**src/rtl/wb_pdm_rx_channel.sv**
```systemverilog
// rtl/wb_pdm_rx_channel.sv - PDM microphone receiver with Wishbone read port
// Optional overrun detection compiled in with PDM_RX_OVERRUN_EN.
module wb_pdm_rx_channel #(
    parameter int BIT_RESOLUTION = 8,
    parameter int CLK_DIV        = 4
) (
    input  logic                      wb_clk_i,
    input  logic                      wb_rst_ni,
    input  logic                      wb_stb_i,
    output logic                      wb_ack_o,
    output logic [BIT_RESOLUTION-1:0] wb_dat_o,
    output logic                      pdm_clk_o,
    input  logic                      pdm_dat_i,
    output logic                      pdm_valid_o,
    output logic                      pdm_overrun_o
);

    localparam int DIV_W = (CLK_DIV > 2) ? $clog2(CLK_DIV) : 1;
    localparam logic [DIV_W-1:0]          DIV_LAST   = DIV_W'(CLK_DIV - 1);
    localparam logic [DIV_W-1:0]          DIV_HALF   = DIV_W'(CLK_DIV / 2);
    localparam logic [BIT_RESOLUTION-1:0] BIT_LAST   = '1;
    localparam logic [BIT_RESOLUTION:0]   SAMPLE_MAX = {1'b0, {BIT_RESOLUTION{1'b1}}};

    logic [DIV_W-1:0]          div_cnt_q, div_cnt_d;
    logic [BIT_RESOLUTION-1:0] bit_cnt_q, bit_cnt_d;
    logic [BIT_RESOLUTION:0]   ones_cnt_q, ones_cnt_d;
    logic [BIT_RESOLUTION-1:0] sample_q, sample_d;
    logic [BIT_RESOLUTION-1:0] dat_q, dat_d;
    logic                      ack_q, ack_d;
    logic                      pdm_clk_q, pdm_clk_d;
    logic                      valid_q, valid_d;
    logic                      sample_evt;
    logic                      window_done;
    logic [BIT_RESOLUTION:0]   ones_sum;

    always_comb begin
        div_cnt_d   = (div_cnt_q == DIV_LAST) ? '0 : div_cnt_q + DIV_W'(1);
        pdm_clk_d   = (div_cnt_d >= DIV_HALF);
        sample_evt  = (div_cnt_q == DIV_LAST);
        window_done = sample_evt && (bit_cnt_q == BIT_LAST);
        ones_sum    = ones_cnt_q + {{BIT_RESOLUTION{1'b0}}, pdm_dat_i};

        bit_cnt_d  = bit_cnt_q;
        ones_cnt_d = ones_cnt_q;
        sample_d   = sample_q;
        if (sample_evt) begin
            bit_cnt_d = bit_cnt_q + BIT_RESOLUTION'(1);
            if (window_done) begin
                // A full window of ones counts 2^N, which does not fit the sample width.
                sample_d   = (ones_sum > SAMPLE_MAX) ? SAMPLE_MAX[BIT_RESOLUTION-1:0]
                                                     : ones_sum[BIT_RESOLUTION-1:0];
                ones_cnt_d = '0;
            end else begin
                ones_cnt_d = ones_sum;
            end
        end

        ack_d = wb_stb_i;
        dat_d = wb_stb_i ? sample_q : dat_q;

        // A completing window wins over a read in the same cycle.
        valid_d = valid_q;
        if (window_done) begin
            valid_d = 1'b1;
        end else if (wb_stb_i) begin
            valid_d = 1'b0;
        end
    end

    always_ff @(posedge wb_clk_i or negedge wb_rst_ni) begin
        if (!wb_rst_ni) begin
            div_cnt_q  <= '0;
            bit_cnt_q  <= '0;
            ones_cnt_q <= '0;
            sample_q   <= '0;
            dat_q      <= '0;
            ack_q      <= 1'b0;
            pdm_clk_q  <= 1'b0;
            valid_q    <= 1'b0;
        end else begin
            div_cnt_q  <= div_cnt_d;
            bit_cnt_q  <= bit_cnt_d;
            ones_cnt_q <= ones_cnt_d;
            sample_q   <= sample_d;
            dat_q      <= dat_d;
            ack_q      <= ack_d;
            pdm_clk_q  <= pdm_clk_d;
            valid_q    <= valid_d;
        end
    end

`ifdef PDM_RX_OVERRUN_EN
    logic overrun_q, overrun_d;

    always_comb begin
        overrun_d = overrun_q;
        if (window_done && valid_q && !wb_stb_i) begin
            overrun_d = 1'b1;
        end else if (wb_stb_i) begin
            overrun_d = 1'b0;
        end
    end

    always_ff @(posedge wb_clk_i or negedge wb_rst_ni) begin
        if (!wb_rst_ni) begin
            overrun_q <= 1'b0;
        end else begin
            overrun_q <= overrun_d;
        end
    end

    assign pdm_overrun_o = overrun_q;
`else
    assign pdm_overrun_o = 1'b0;
`endif

    assign wb_ack_o    = ack_q;
    assign wb_dat_o    = dat_q;
    assign pdm_clk_o   = pdm_clk_q;
    assign pdm_valid_o = valid_q;

endmodule

```
**config.mk**
```make
export PLATFORM = ihp-sg13g2
export DESIGN_NAME = wb_pdm_rx_channel
export DESIGN_NICKNAME = d
export VERILOG_FILES = /design/src/rtl/wb_pdm_rx_channel.sv
export SDC_FILE = /design/constraint.sdc
export NUM_CORES = 1
export LEC_CHECK = 0
export BUFFER_PORTS_ARGS = -buffer_cell sg13g2_buf_4
export CAP_MARGIN = 20
export CORE_ASPECT_RATIO = 0.8
export CORE_MARGIN = 24
export CORE_UTILIZATION = 58
export DETAILED_ROUTE_END_ITERATION = 12
export PLACE_DENSITY = 0.81
export SYNTH_ARGS = -nofsm -noshare
export SYNTH_HDL_FRONTEND = slang
export SYNTH_SLANG_ARGS = --single-unit
```
**constraint.sdc**
```tcl
create_clock -name wb_clk_i -period 1.6 [get_ports wb_clk_i]
set_clock_uncertainty 0.2 [all_clocks]
set_input_delay 0.08 -clock wb_clk_i [delete_from_list [all_inputs] [get_ports wb_clk_i]]
set_output_delay 0.08 -clock wb_clk_i [all_outputs]
set_load 0.1 [all_outputs]
```
Word level (Yosys, flattened, before mapping)
Index checks and enable logic that the tools add are counted.
{"block": "word_totals", "inputBits": 4, "output_inout_bits": 12, "word_cells": 23, "register_bits": 38}
{"block": "op_classes", "muxes": 5, "add_sub_neg": 3, "n_eq_ne": 2, "order_cmp": 2, "n_reduce_logical": 3}
{"cell": "$add 9x1->9", "n": 1}
{"cell": "$gt 9x8->1 const B", "n": 1}
{"cell": "$mux 9", "n": 1}
{"cell": "$add 8x1->8 const B", "n": 1}
{"cell": "$eq 8x8->1 const B", "n": 1}
{"cell": "$mux 8", "n": 1}
{"cell": "$add 2x1->2 const B", "n": 1}
{"cell": "$eq 2x2->1 const B", "n": 1}
{"cell": "$ge 2x2->1 const B", "n": 1}
{"cell": "$mux 1", "n": 2}
{"cell": "$mux 2", "n": 1}
{"cell": "$reduce_and 2->1", "n": 1}
{"cell": "$reduce_bool 2->1", "n": 1}
{"cell": "$logic_and 1x1->1", "n": 1}

Depth between registers and ports, before layout
Gate-level depths: netlist of the first run.
{"block": "depth", "word_depth": 3, "ltp_mapped": 6, "ltp_nobuf": 4}

Worst setup path after synthesis of the first run
No wires, ideal clock.
{"block": "synth_path", "path_kind": "flip-flop to flip-flop", "from": "reg div_cnt_q[1]", "to": "reg sample_q[1]", "path_stages_with_launch": 7, "t_arrival_ns": 1.314, "setup_time_ns": 0.136, "period_less_slack_ns": 1.650, "required_time_ns": 1.264, "path_buffers": 2, "setup_slack_ns": -0.050, "path_cell_list": "dfrbpq_1 -> nand4_1 -> or3_1 -> buf_4 -> buf_8 -> a21oi_1 -> a22oi_1"}
{"block": "synth_via", "elab_chain_cells": 3}
{"element": "start: declaration", "line_no": "24", "rtl": "logic [DIV_W-1:0] div_cnt_q, div_cnt_d;"}
{"element": "start signal: assignment", "line_no": "81", "rtl": "div_cnt_q <= div_cnt_d;"}
{"element": "$eq 2x2->1 (*)", "line_no": "39", "rtl": "sample_evt = (div_cnt_q == DIV_LAST);"}
{"element": "$logic_and 1x1->1", "line_no": "40", "rtl": "window_done = sample_evt && (bit_cnt_q == BIT_LAST);"}
{"element": "$reduce_and 2->1 (no line) (*)"}
{"element": "end signal: assignment", "line_no": "84", "rtl": "sample_q <= sample_d;"}
{"element": "end: declaration", "line_no": "27", "rtl": "logic [BIT_RESOLUTION-1:0] sample_q, sample_d;"}
Mark *: on every way between the ends. The rest lies on a longest branch, timed or not.
A chain may end at the register's enable or synchronous reset.

Worst setup path after layout of the first run
{"block": "layout_path", "from": "reg bit_cnt_q[2]", "to": "reg sample_q[3]"}
{"block": "layout_via", "elab_chain_cells": 3}
{"element": "start: declaration", "line_no": "25", "rtl": "logic [BIT_RESOLUTION-1:0] bit_cnt_q, bit_cnt_d;"}
{"element": "start signal: assignment", "line_no": "82", "rtl": "bit_cnt_q <= bit_cnt_d;"}
{"element": "$eq 8x8->1", "line_no": "40"}
{"element": "$logic_and 1x1->1", "line_no": "40"}
{"element": "$reduce_and 2->1 (no line)"}
Every way passes these cells.

==> run metrics, run 1 <==
status finished, final reports clean; # placed instances roughly 190; Initial Utilization a little over three fifths; #FFs+latches synth 37; period utilization approximately nine tenths; kind of critical path reg -> reg; Comb pwr share between 6 and 7%; Pint between 0.0015 and 0.002 W; final setup fails 0; Placer Congestion roughly 0.49; Via Count roughly 1400; Hold-fix buffers, CTS 2; CP delay by family, top simple AND/OR/NAND/NOR gates; Vert. Die Dim 113.6 microns; Slew HR 87.82%; Worst Path Buf+Inv 1; DR pass1 iterations 4; Worst-Skew Late Latency between 200 and 250 ps; fin crit period between 1000 and 1500 ps; post-detail-place hpwl between 4000 and 5000 microns; Worst-Margin Slew ~310 ps; PortBufs 14; TritonCTS Buffers 9; Cells after Synth 163; crit start category flop; largest net degree at the start of global routing 9; leading post-synthesis cells by cell area dfrbpq_1, mux2_1, o21ai_1, a21oi_1, xnor2_1; top cell type's share of synthesized area approximately three fifths; P&R area growth vs syn 14.88%; first-pass GRT wire length roughly 8900 microns; proportion of layout cells with a drive suffix above 1 roughly 15%; Sw Share between 15 and 20%; Layout Nets about 200; max incr delay on CP a little under 300 ps; max-fanout violation count 0; n_taps 0; synthesized area per cell 19.15 sq um; overall die area 0.01477 sq mm; post-synthesis sequential area ratio just under 60%; Antenna Nets Post-Route 0; worst min-delay path class in -> reg; P_leak about 100 nW; Slew Limit Fails 0; remaining routing DRC violations 0; post-route setup TNS 0 ps; switching power about 0.00035 W; Crit path required time roughly 1500 ps; count of final hold-check violations 0; depth of the CTS H-tree 3; unrepaired setup endpoints after global routing false; peak supply drop between 6 and 7 mV; Post-Route WL around 5500 microns; sequential share of power ~70%; most common cell in the netlist dfrbpq_1; CP arrival 1350 ps; DR WL/cell approximately 27 microns; FMAX approximately 690 MHz; synth cell count leaders dfrbpq_1, inv_1, nand2_1, o21ai_1, a21oi_1; YS warnings 1; vias per inst ~6.7; initial antenna violation count 0; post-synth top area cell dfrbpq_1; critical path's slowest cell or3_1; final std cells w/o fill around 200; vias in the first global route 1419; clock power share approximately a quarter; Ports 16; CP endpoint kind flop; Tot GR Track Use 5.360%; clk root buf buf_4; Post-Syn Area about 0.0031 sq mm; CTS tree done; Setup Fix Bufs, Post-CTS 0; CTS sink count 37; Netlist cell types 28; worst-path maximum fanout 8; row cnt 16; initial drt markers roughly 150; Top FF cell, synth dfrbpq_1; maximum root-to-sink buffer count 2; CP Cell Sequence nand4_1 > or3_1 > buf_1 > a21oi_1 > a22oi_1; GRT overflow 0; width of the chip 130.0 microns; max-cap violation count 0; Cell Pwr Density 524.2 mW/mm^2; Post-CTS Resized 0; Reg clk slew, reported paths 40 ps; core area just under 0.005 sq mm; nets in the synthesized netlist 167; ant diodes 0
## routing by layer
metal,wire length (microns),share of wire (%),vias to the layer above,global-route usage [%]
Metal2,2677,49,625,13.53
Metal1,-,-,680,-
Metal5,0,0,-,0
Metal4,281,5.2,0,0.06410
Metal3,2498,46,59,8.554
## cell type report
cell class | count | area, sq um
flip-flops and latches | 37 | 1814
repair buffers | 33 | 368.3
tie cells | 1 | 7.258
clock buffers | 13 | 159.7
inverters | 16 | 87.09
fillers | 222 | 1350
multi-input cells | 102 | 1132
clock inverters | 3 | 16.33
## power groups by stage
stage | Clock [W] | Combinational (W) | Sequential [W]
2_1_floorplan | 0 | 0.0000650 | 0.00130
3_3_place_gp | 0 | 0.000120 | 0.00130
3_5_place_dp | 0 | 0.000123 | 0.00130
4_1_cts | 0.000466 | 0.000126 | 0.00129
5_1_grt | 0.000509 | 0.000138 | 0.00129
6_report | 0.000464 | 0.000128 | 0.00129
## sequential cells by signal, summed over array words and instances (netlist names)
signal       flops
ones_cnt_q       9
bit_cnt_q        8
sample_q         8
wb_dat_o         8
div_cnt_q        2
pdm_valid_o      1
wb_ack_o         1
## cells in the final DEF (no fill, tap or decap), types with 3 or more instances in the layout
master / count
xor2_1: 3
nor4_1: 4
a22oi_1: 8
and4_1: 4
a21oi_1: 12
nand2_1: 13
dfrbpq_1: 36
buf_1: 19
nand4_1: 6
mux2_1: 8
buf_4: 24
nand3_1: 6
inv_1: 19
o21ai_1: 13
nor3_2: 3
xnor2_1: 7
## stage by stage
| step | cell area, sq um | hold WS [ps] | util [%] | power, W | worst slack (ps) |
|---|---|---|---|---|---|
| detailed placement | 3377 | 82.06 | 68.42 | 0.001422 | 225.4 |
| finish | 3585 | 26.89 | 72.65 | 0.001879 | 144.7 |
| CTS | 3585 | 21.69 | 72.65 | 0.001878 | 155.5 |
| global placement | 3377 | 71.37 | 68.42 | 0.001417 | 254.1 |
| global route | 3585 | 32.15 | 72.65 | 0.001938 | 84.32 |
| floorplan | 3123 | -87.77 | - | 0.001367 | 153.3 |
## path summary, 6_finish.rpt
kind / from / to / slack (ps) / cells past startpoint
hold reg to reg: bit_cnt_q[7]$_DFFE_PN0P_ / bit_cnt_q[7]$_DFFE_PN0P_ / 90 / 1
hold / removal: pdm_dat_i / sample_q[7]$_DFFE_PN0P_ / 30 / 5
min in group asynchronous: wb_rst_ni / div_cnt_q[1]$_DFF_PN0_ / 240 / 2
setup reg to reg: bit_cnt_q[2]$_DFFE_PN0P_ / sample_q[3]$_DFFE_PN0P_ / 140 / 5
setup / recovery: bit_cnt_q[2]$_DFFE_PN0P_ / sample_q[3]$_DFFE_PN0P_ / 140 / 5
max in group asynchronous: wb_rst_ni / sample_q[0]$_DFFE_PN0P_ / 540 / 4
## cells by family (layout without fill, tap and decap cells)
family	count (synthesis)	after routing	synth area share (%)
muxes	8	8	4.652
AOI/OAI and AO/OA	36	36	11.33
and+or+nand+nor	48	48	15.64
buffers and inverters	23	65	5.408
DFF	37	37	58.09
xor gates and xnor gates	10	10	4.652
other	1	1	0.2326
## tightest hold or removal path, cell delays in order
cell,delay (ps)
buf_4,70
nand4_1,50
nor4_1,70
nor3_2,90
a22oi_1,60
(Power assumes the default switching activity.)
==> run 2, diff against run 1 <==
==> constraint.sdc (replaced) <==
create_clock -name wb_clk_i -period 1.6 [get_ports wb_clk_i]
set_clock_uncertainty 0.2 [all_clocks]
set_input_delay 0.32 -clock wb_clk_i [delete_from_list [all_inputs] [get_ports wb_clk_i]]
set_output_delay 0.32 -clock wb_clk_i [all_outputs]
set_load 0.1 [all_outputs]
==> run metrics, run 2 (synthesized netlist as in run 1, its figures left out) <==
kind of critical path reg -> reg; CP arrival 1380 ps; Post-Route WL 5350 microns; fin crit period roughly 1500 ps; total power ~0.0019 W; sequential cell area 0.001814 sq mm; Largest register FFs 9; vias per inst 6.624; clk root buf buf_4; worst reg2reg path depth 5; initial drt markers roughly 150; Post-CTS Resized 0; CP Cell Sequence nand4_1 > or3_1 > buf_1 > a21oi_1 > a22oi_1; Placer Congestion 0.4823; FMAX between 600 and 700 MHz; status finished, final reports clean; period utilization between 90% and 100%; Via Count roughly 1400; post-detail-place hpwl 3993 microns; HP Start bit_cnt_q[7]$_DFFE_PN0P_; crit start category flop; Ports 16; Cell Pwr Density 526.0 mW/mm^2; DR WL/cell roughly 26 microns; proportion of layout cells with a drive suffix above 1 roughly 14%; most frequent cells in the layout dfrbpq_1, buf_4, buf_1; largest net degree at the start of global routing 9; critical path's slowest cell or3_1; final setup fails 0; maximum root-to-sink buffer count 2; Crit path required time around 1500 ps; Worst-Margin Slew approximately 290 ps; CP endpoint kind flop; reg-to-reg critical path endpoint sample_q[4]$_DFFE_PN0P_; Antenna Nets Post-Route 0; vias in the first global route around 1400; commonest non-fill, non-tap cell in the layout dfrbpq_1; launch point of the worst reg-to-reg path bit_cnt_q[4]$_DFFE_PN0P_; Setup Fix Bufs, Post-CTS 0; worst min-delay path class reg -> reg; CTS tree done; Layout Nets between 200 and 250; FILL cells about 210; P&R area growth vs syn 14.07%; Vert. Die Dim 113.6 microns; ant diodes 0; Slew Limit Fails 0; initial antenna violation count 0; worst-path maximum fanout 8; count of final hold-check violations 0; DR pass1 iterations 4; TritonCTS Buffers 9; Hold-fix buffers, CTS 0; remaining routing DRC violations 0; Slew HR slightly below 90%; first-pass GRT wire length 8820 microns; depth of the CTS H-tree 3; Initial Utilization a little over three fifths; R2R Setup Slk between 100 and 150 ps; PortBufs 14; most flop-heavy register ones_cnt_q; hold path depth 1; n_taps 0; hold endpoint bit_cnt_q[7]$_DFFE_PN0P_; Tot GR Track Use approximately 5.4%; post-route setup TNS 0 ps; GRT overflow 0; peak supply drop 3.623 mV; max-fanout violation count 0; Worst-Skew Late Latency approximately 220 ps; core area approximately 0.0049 sq mm; area of the multi-input gates ~0.0011 sq mm; width of the chip between 100 and 150 microns; Reg clk slew, reported paths approximately 40 ps; unrepaired setup endpoints after global routing false; overall die area approximately 0.015 sq mm; CTS sink count 37; # placed instances 189; final std cells w/o fill approximately 200; max-cap violation count 0; max incr delay on CP 300 ps; P_leak between 100 and 150 nW; row cnt 16
## run 2: cell count changes in the layout (fill, tap and decap cells not counted)
cell | before | now
buf_1 | 19 | 22
dlygate4sd3_1 | 2 | 0
buf_4 | 24 | 23
## run 2: layer usage
metal   wire [microns]  global-route usage, %  vias to the layer above
Metal4             191                      0                        2
Metal3            2399                  7.992                       41
Metal1               -                      -                      685
Metal2            2755                  14.42                      630
Metal5               3                      0                        -
## run 2: area by class of cell
cell class | instances | share of cell area, %
multi-input cells | 102 | 31.80
inverters | 16 | 2.446
flip-flops and latches | 37 | 50.97
clock inverters | 3 | 0.4587
repair buffers | 33 | 9.633
tie cells | 1 | 0.2039
clock buffers | 13 | 4.485
## run 2: where the power goes
part           switching, W  internal [W]
Sequential        0.0000456       0.00125
Combinational     0.0000819     0.0000450
Clock              0.000215      0.000240
Total              0.000342       0.00153
## run 2: worst max path at each step
| stage | from | endpoint | slack (ps) | cells past startpoint |
|---|---|---|---|---|
| 2_1_floorplan | div_cnt_q[1]$_DFF_PN0_ | sample_q[1]$_DFFE_PN0P_ | 150 | 6 |
| 3_3_place_gp | pdm_dat_i | sample_q[5]$_DFFE_PN0P_ | 240 | 6 |
| 3_5_place_dp | pdm_dat_i | ones_cnt_q[6]$_DFFE_PN0P_ | 190 | 6 |
| 4_1_cts | bit_cnt_q[4]$_DFFE_PN0P_ | sample_q[4]$_DFFE_PN0P_ | 140 | 5 |
| 5_1_grt | bit_cnt_q[4]$_DFFE_PN0P_ | sample_q[4]$_DFFE_PN0P_ | 30 | 5 |
| 6_report | bit_cnt_q[4]$_DFFE_PN0P_ | sample_q[4]$_DFFE_PN0P_ | 110 | 5 |
## run 2: stage by stage
step / worst slack (ps) / util, % / area, sq um / hold slack [ps]
6_report: 109.4 / 72.13 / 3560 / 86.19
5_1_grt: 31.47 / 72.13 / 3560 / 96.60
4_1_cts: 136.2 / 72.13 / 3560 / 90.70
3_5_place_dp: 191.5 / 68.57 / 3384 / 77.04
3_3_place_gp: 238.7 / 68.57 / 3384 / 70.88
2_1_floorplan: 153.3 / - / 3123 / 60.32
## run 2: worst max-delay path, delay by kind of cell (launching register included)
kind	cells	cell delay, ps
compound gates	2	240
flops	1	210
buf+inv	1	170
simple gates	2	530
==> run 3, diff against run 2 <==
Settings changed: ABC_AREA set to 1, CORE_UTILIZATION 58 to 57, PLACE_DENSITY 0.81 to 0.8.
==> run metrics, run 3 <==
Ports 16; worst setup path endpoint sample_q[0]$_DFFE_PN0P_; worst min-delay path class reg -> reg; Cells after Synth between 150 and 200; maximum root-to-sink buffer count 2; Slew Limit Fails 0; P_leak roughly 110 nW; initial antenna violation count 0; PortBufs 14; WL Metal3 1996 microns; most flop-heavy register ones_cnt_q; critical path's slowest cell dfrbpq_2; reg-to-reg critical path endpoint sample_q[0]$_DFFE_PN0P_; CTS tree done; post-detail-place hpwl roughly 3300 microns; fin util 72.08%; Netlist cell types 21; unrepaired setup endpoints after global routing true; worst-path maximum fanout 7; most frequent cells in the layout dfrbpq_1, nand2_1, buf_4, buf_1, inv_1; CP Cell Sequence nand2_2 > nor3_2 > nand3_1 > nor2_2 > nand3_1 > nand2_1 > nand2_2 > a21oi_1; P&R area growth vs syn 18.38%; synthesized area per cell between 15 and 20 sq um; width of the chip approximately 130 microns; total power about 0.0020 W; DR pass1 iterations 4; worst reg2reg path depth 8; Top FF cell, synth dfrbpq_1; n_taps 0; Antenna Nets Post-Route 0; status finished, final reports clean; Setup crit start ones_cnt_q[0]$_DFFE_PN0P_; R2R Setup Slk 60 ps; Crit path required time 1490 ps; post-synthesis mux area share under 10%; Post-Route WL 4455 microns; post-synth top area cell dfrbpq_1; largest net degree at the start of global routing 9; FILL cells 211; pre-CTS WS -81.35 ps; Reg clk slew, reported paths 40 ps; CP endpoint kind flop; fin crit period 1540 ps; Metal4 Wirelength around 130 microns; launch point of the worst reg-to-reg path ones_cnt_q[0]$_DFFE_PN0P_; vias per inst about 5.6; max-cap violation count 0; max incr delay on CP roughly 210 ps; leading post-synthesis cells by cell area dfrbpq_1, nand2_1, mux2_1, xnor2_1, nor2_1; crit start category flop; proportion of layout cells with a drive suffix above 1 18.10%; CP arrival roughly 1400 ps; overall die area approximately 0.014 sq mm; post-synthesis xor/xnor area fraction under 10%; FMAX between 600 and 700 MHz; ant diodes 0; Layout Nets around 210; DR WL/cell between 20 and 25 microns; Post-Syn Area ~0.0030 sq mm; clk root buf buf_4; Vert. Die Dim approximately 110 microns; Worst-Margin Slew ~220 ps; Largest register FFs 9; max-fanout violation count 0; Worst-Skew Late Latency ~220 ps; remaining routing DRC violations 0; depth of the CTS H-tree 3; top cell type's share of synthesized area 61.40%; main combinational cell family by area after synthesis simple AND/OR/NAND/NOR gates; GRT overflow 0; nets in the synthesized netlist approximately 160; count of final hold-check violations 0; fraction of the mapped netlist area in simple logic gates ~17%; final setup fails 0; most common cell in the netlist dfrbpq_1; Tot GR Track Use around 4.7%; CTS sink count 37; fin worst setup slack 60.05 ps; Via Count between 1000 and 1500; first-pass GRT wire length roughly 7300 microns; #FFs+latches synth 37; post-synthesis sequential area ratio between 60% and 70%; commonest non-fill, non-tap cell in the layout dfrbpq_1; post-route Metal2 wirelength between 2000 and 2500 microns; Initial Utilization between 60% and 70%; row cnt 16; post-route setup TNS 0 ps; synth cell count leaders dfrbpq_1, nand2_1, nor2_1; Cell Pwr Density 580.8 mW/mm^2; initial drt markers roughly 80; TritonCTS Buffers 9; Compound-Gate Fraction of Synth Area 5.839%; Slew HR about nine tenths; YS warnings 1; vias in the first global route 1203; Placer Congestion 0.4636; peak supply drop about 3.5 mV; core area between 0.004 and 0.005 sq mm; kind of critical path reg -> reg; period utilization a little over nine tenths
## run 3: how the worst min path moves through the flow
stage                                          to                    from  cells after the start  slack (ps)
after global routing      wb_dat_o[6]$_DFFE_PN0P_               wb_rst_ni                      1          80
after CTS                  div_cnt_q[0]$_DFF_PN0_  div_cnt_q[0]$_DFF_PN0_                      1          80
final                      div_cnt_q[0]$_DFF_PN0_  div_cnt_q[0]$_DFF_PN0_                      1          70
after global placement     div_cnt_q[0]$_DFF_PN0_  div_cnt_q[0]$_DFF_PN0_                      1          60
after floorplan            div_cnt_q[0]$_DFF_PN0_  div_cnt_q[0]$_DFF_PN0_                      1          50
after detailed placement   div_cnt_q[0]$_DFF_PN0_  div_cnt_q[0]$_DFF_PN0_                      1          60
## run 3: cells by family (layout without fill, tap and decap cells)
group | after synthesis | after routing
other | 1 | 1
AOI/OAI and AO/OA | 19 | 19
and+or+nand+nor | 62 | 62
buffers and inverters | 21 | 71
DFF | 37 | 37
muxes | 8 | 8
xor gates and xnor gates | 12 | 12
## run 3: final cells by class
type                    instances  area [sq um]  area share, %
flip-flops and latches         37          1816          51.97
inverters                      18         105.2          3.011
tie cells                       1         7.258         0.2077
multi-input cells             101          1005          28.76
clock buffers                  13         159.7          4.569
repair buffers                 37         384.7          11.01
clock inverters                 3         16.33         0.4673
## run 3: routing by layer
layer / track usage (%) / share of wire, %
Metal2: 11.28 / 52
Metal3: 7.903 / 45
Metal4: 0 / 2.9
Metal5: 0 / 0
## run 3: report_power, final
group / switching (W) / internal (W)
Sequential: 0.0000510 / 0.00131
Combinational: 0.000127 / 0.0000892
Clock: 0.000213 / 0.000240
Total: 0.000391 / 0.00164
## run 3: worst max-delay path: cells and delay by family (launching register included)
kind            cells  cell delay [ps]
flops               1              210
compound gates      1              110
simple gates        7              900
## run 3: stage by stage
step / hold slack, ps / area, sq um / cells
final: 72.44 / 3495 / 210
after global routing: 83.85 / 3495 / 210
after CTS: 75.29 / 3442 / 203
after detailed placement: 64.00 / 3250 / 186
after global placement: 55.79 / 3250 / 186
after floorplan: 45.98 / 2954 / 160
## run 3: repair_timing
| item | CTS | global route |
|---|---|---|
| setup buffers | 0 | 7 |
| endpoints found under the setup margin | 0 | 13 |
| endpoints found under the hold margin | 1 | 0 |
| resized for setup | 0 | 1 |
| hold buffers | 1 | 0 |
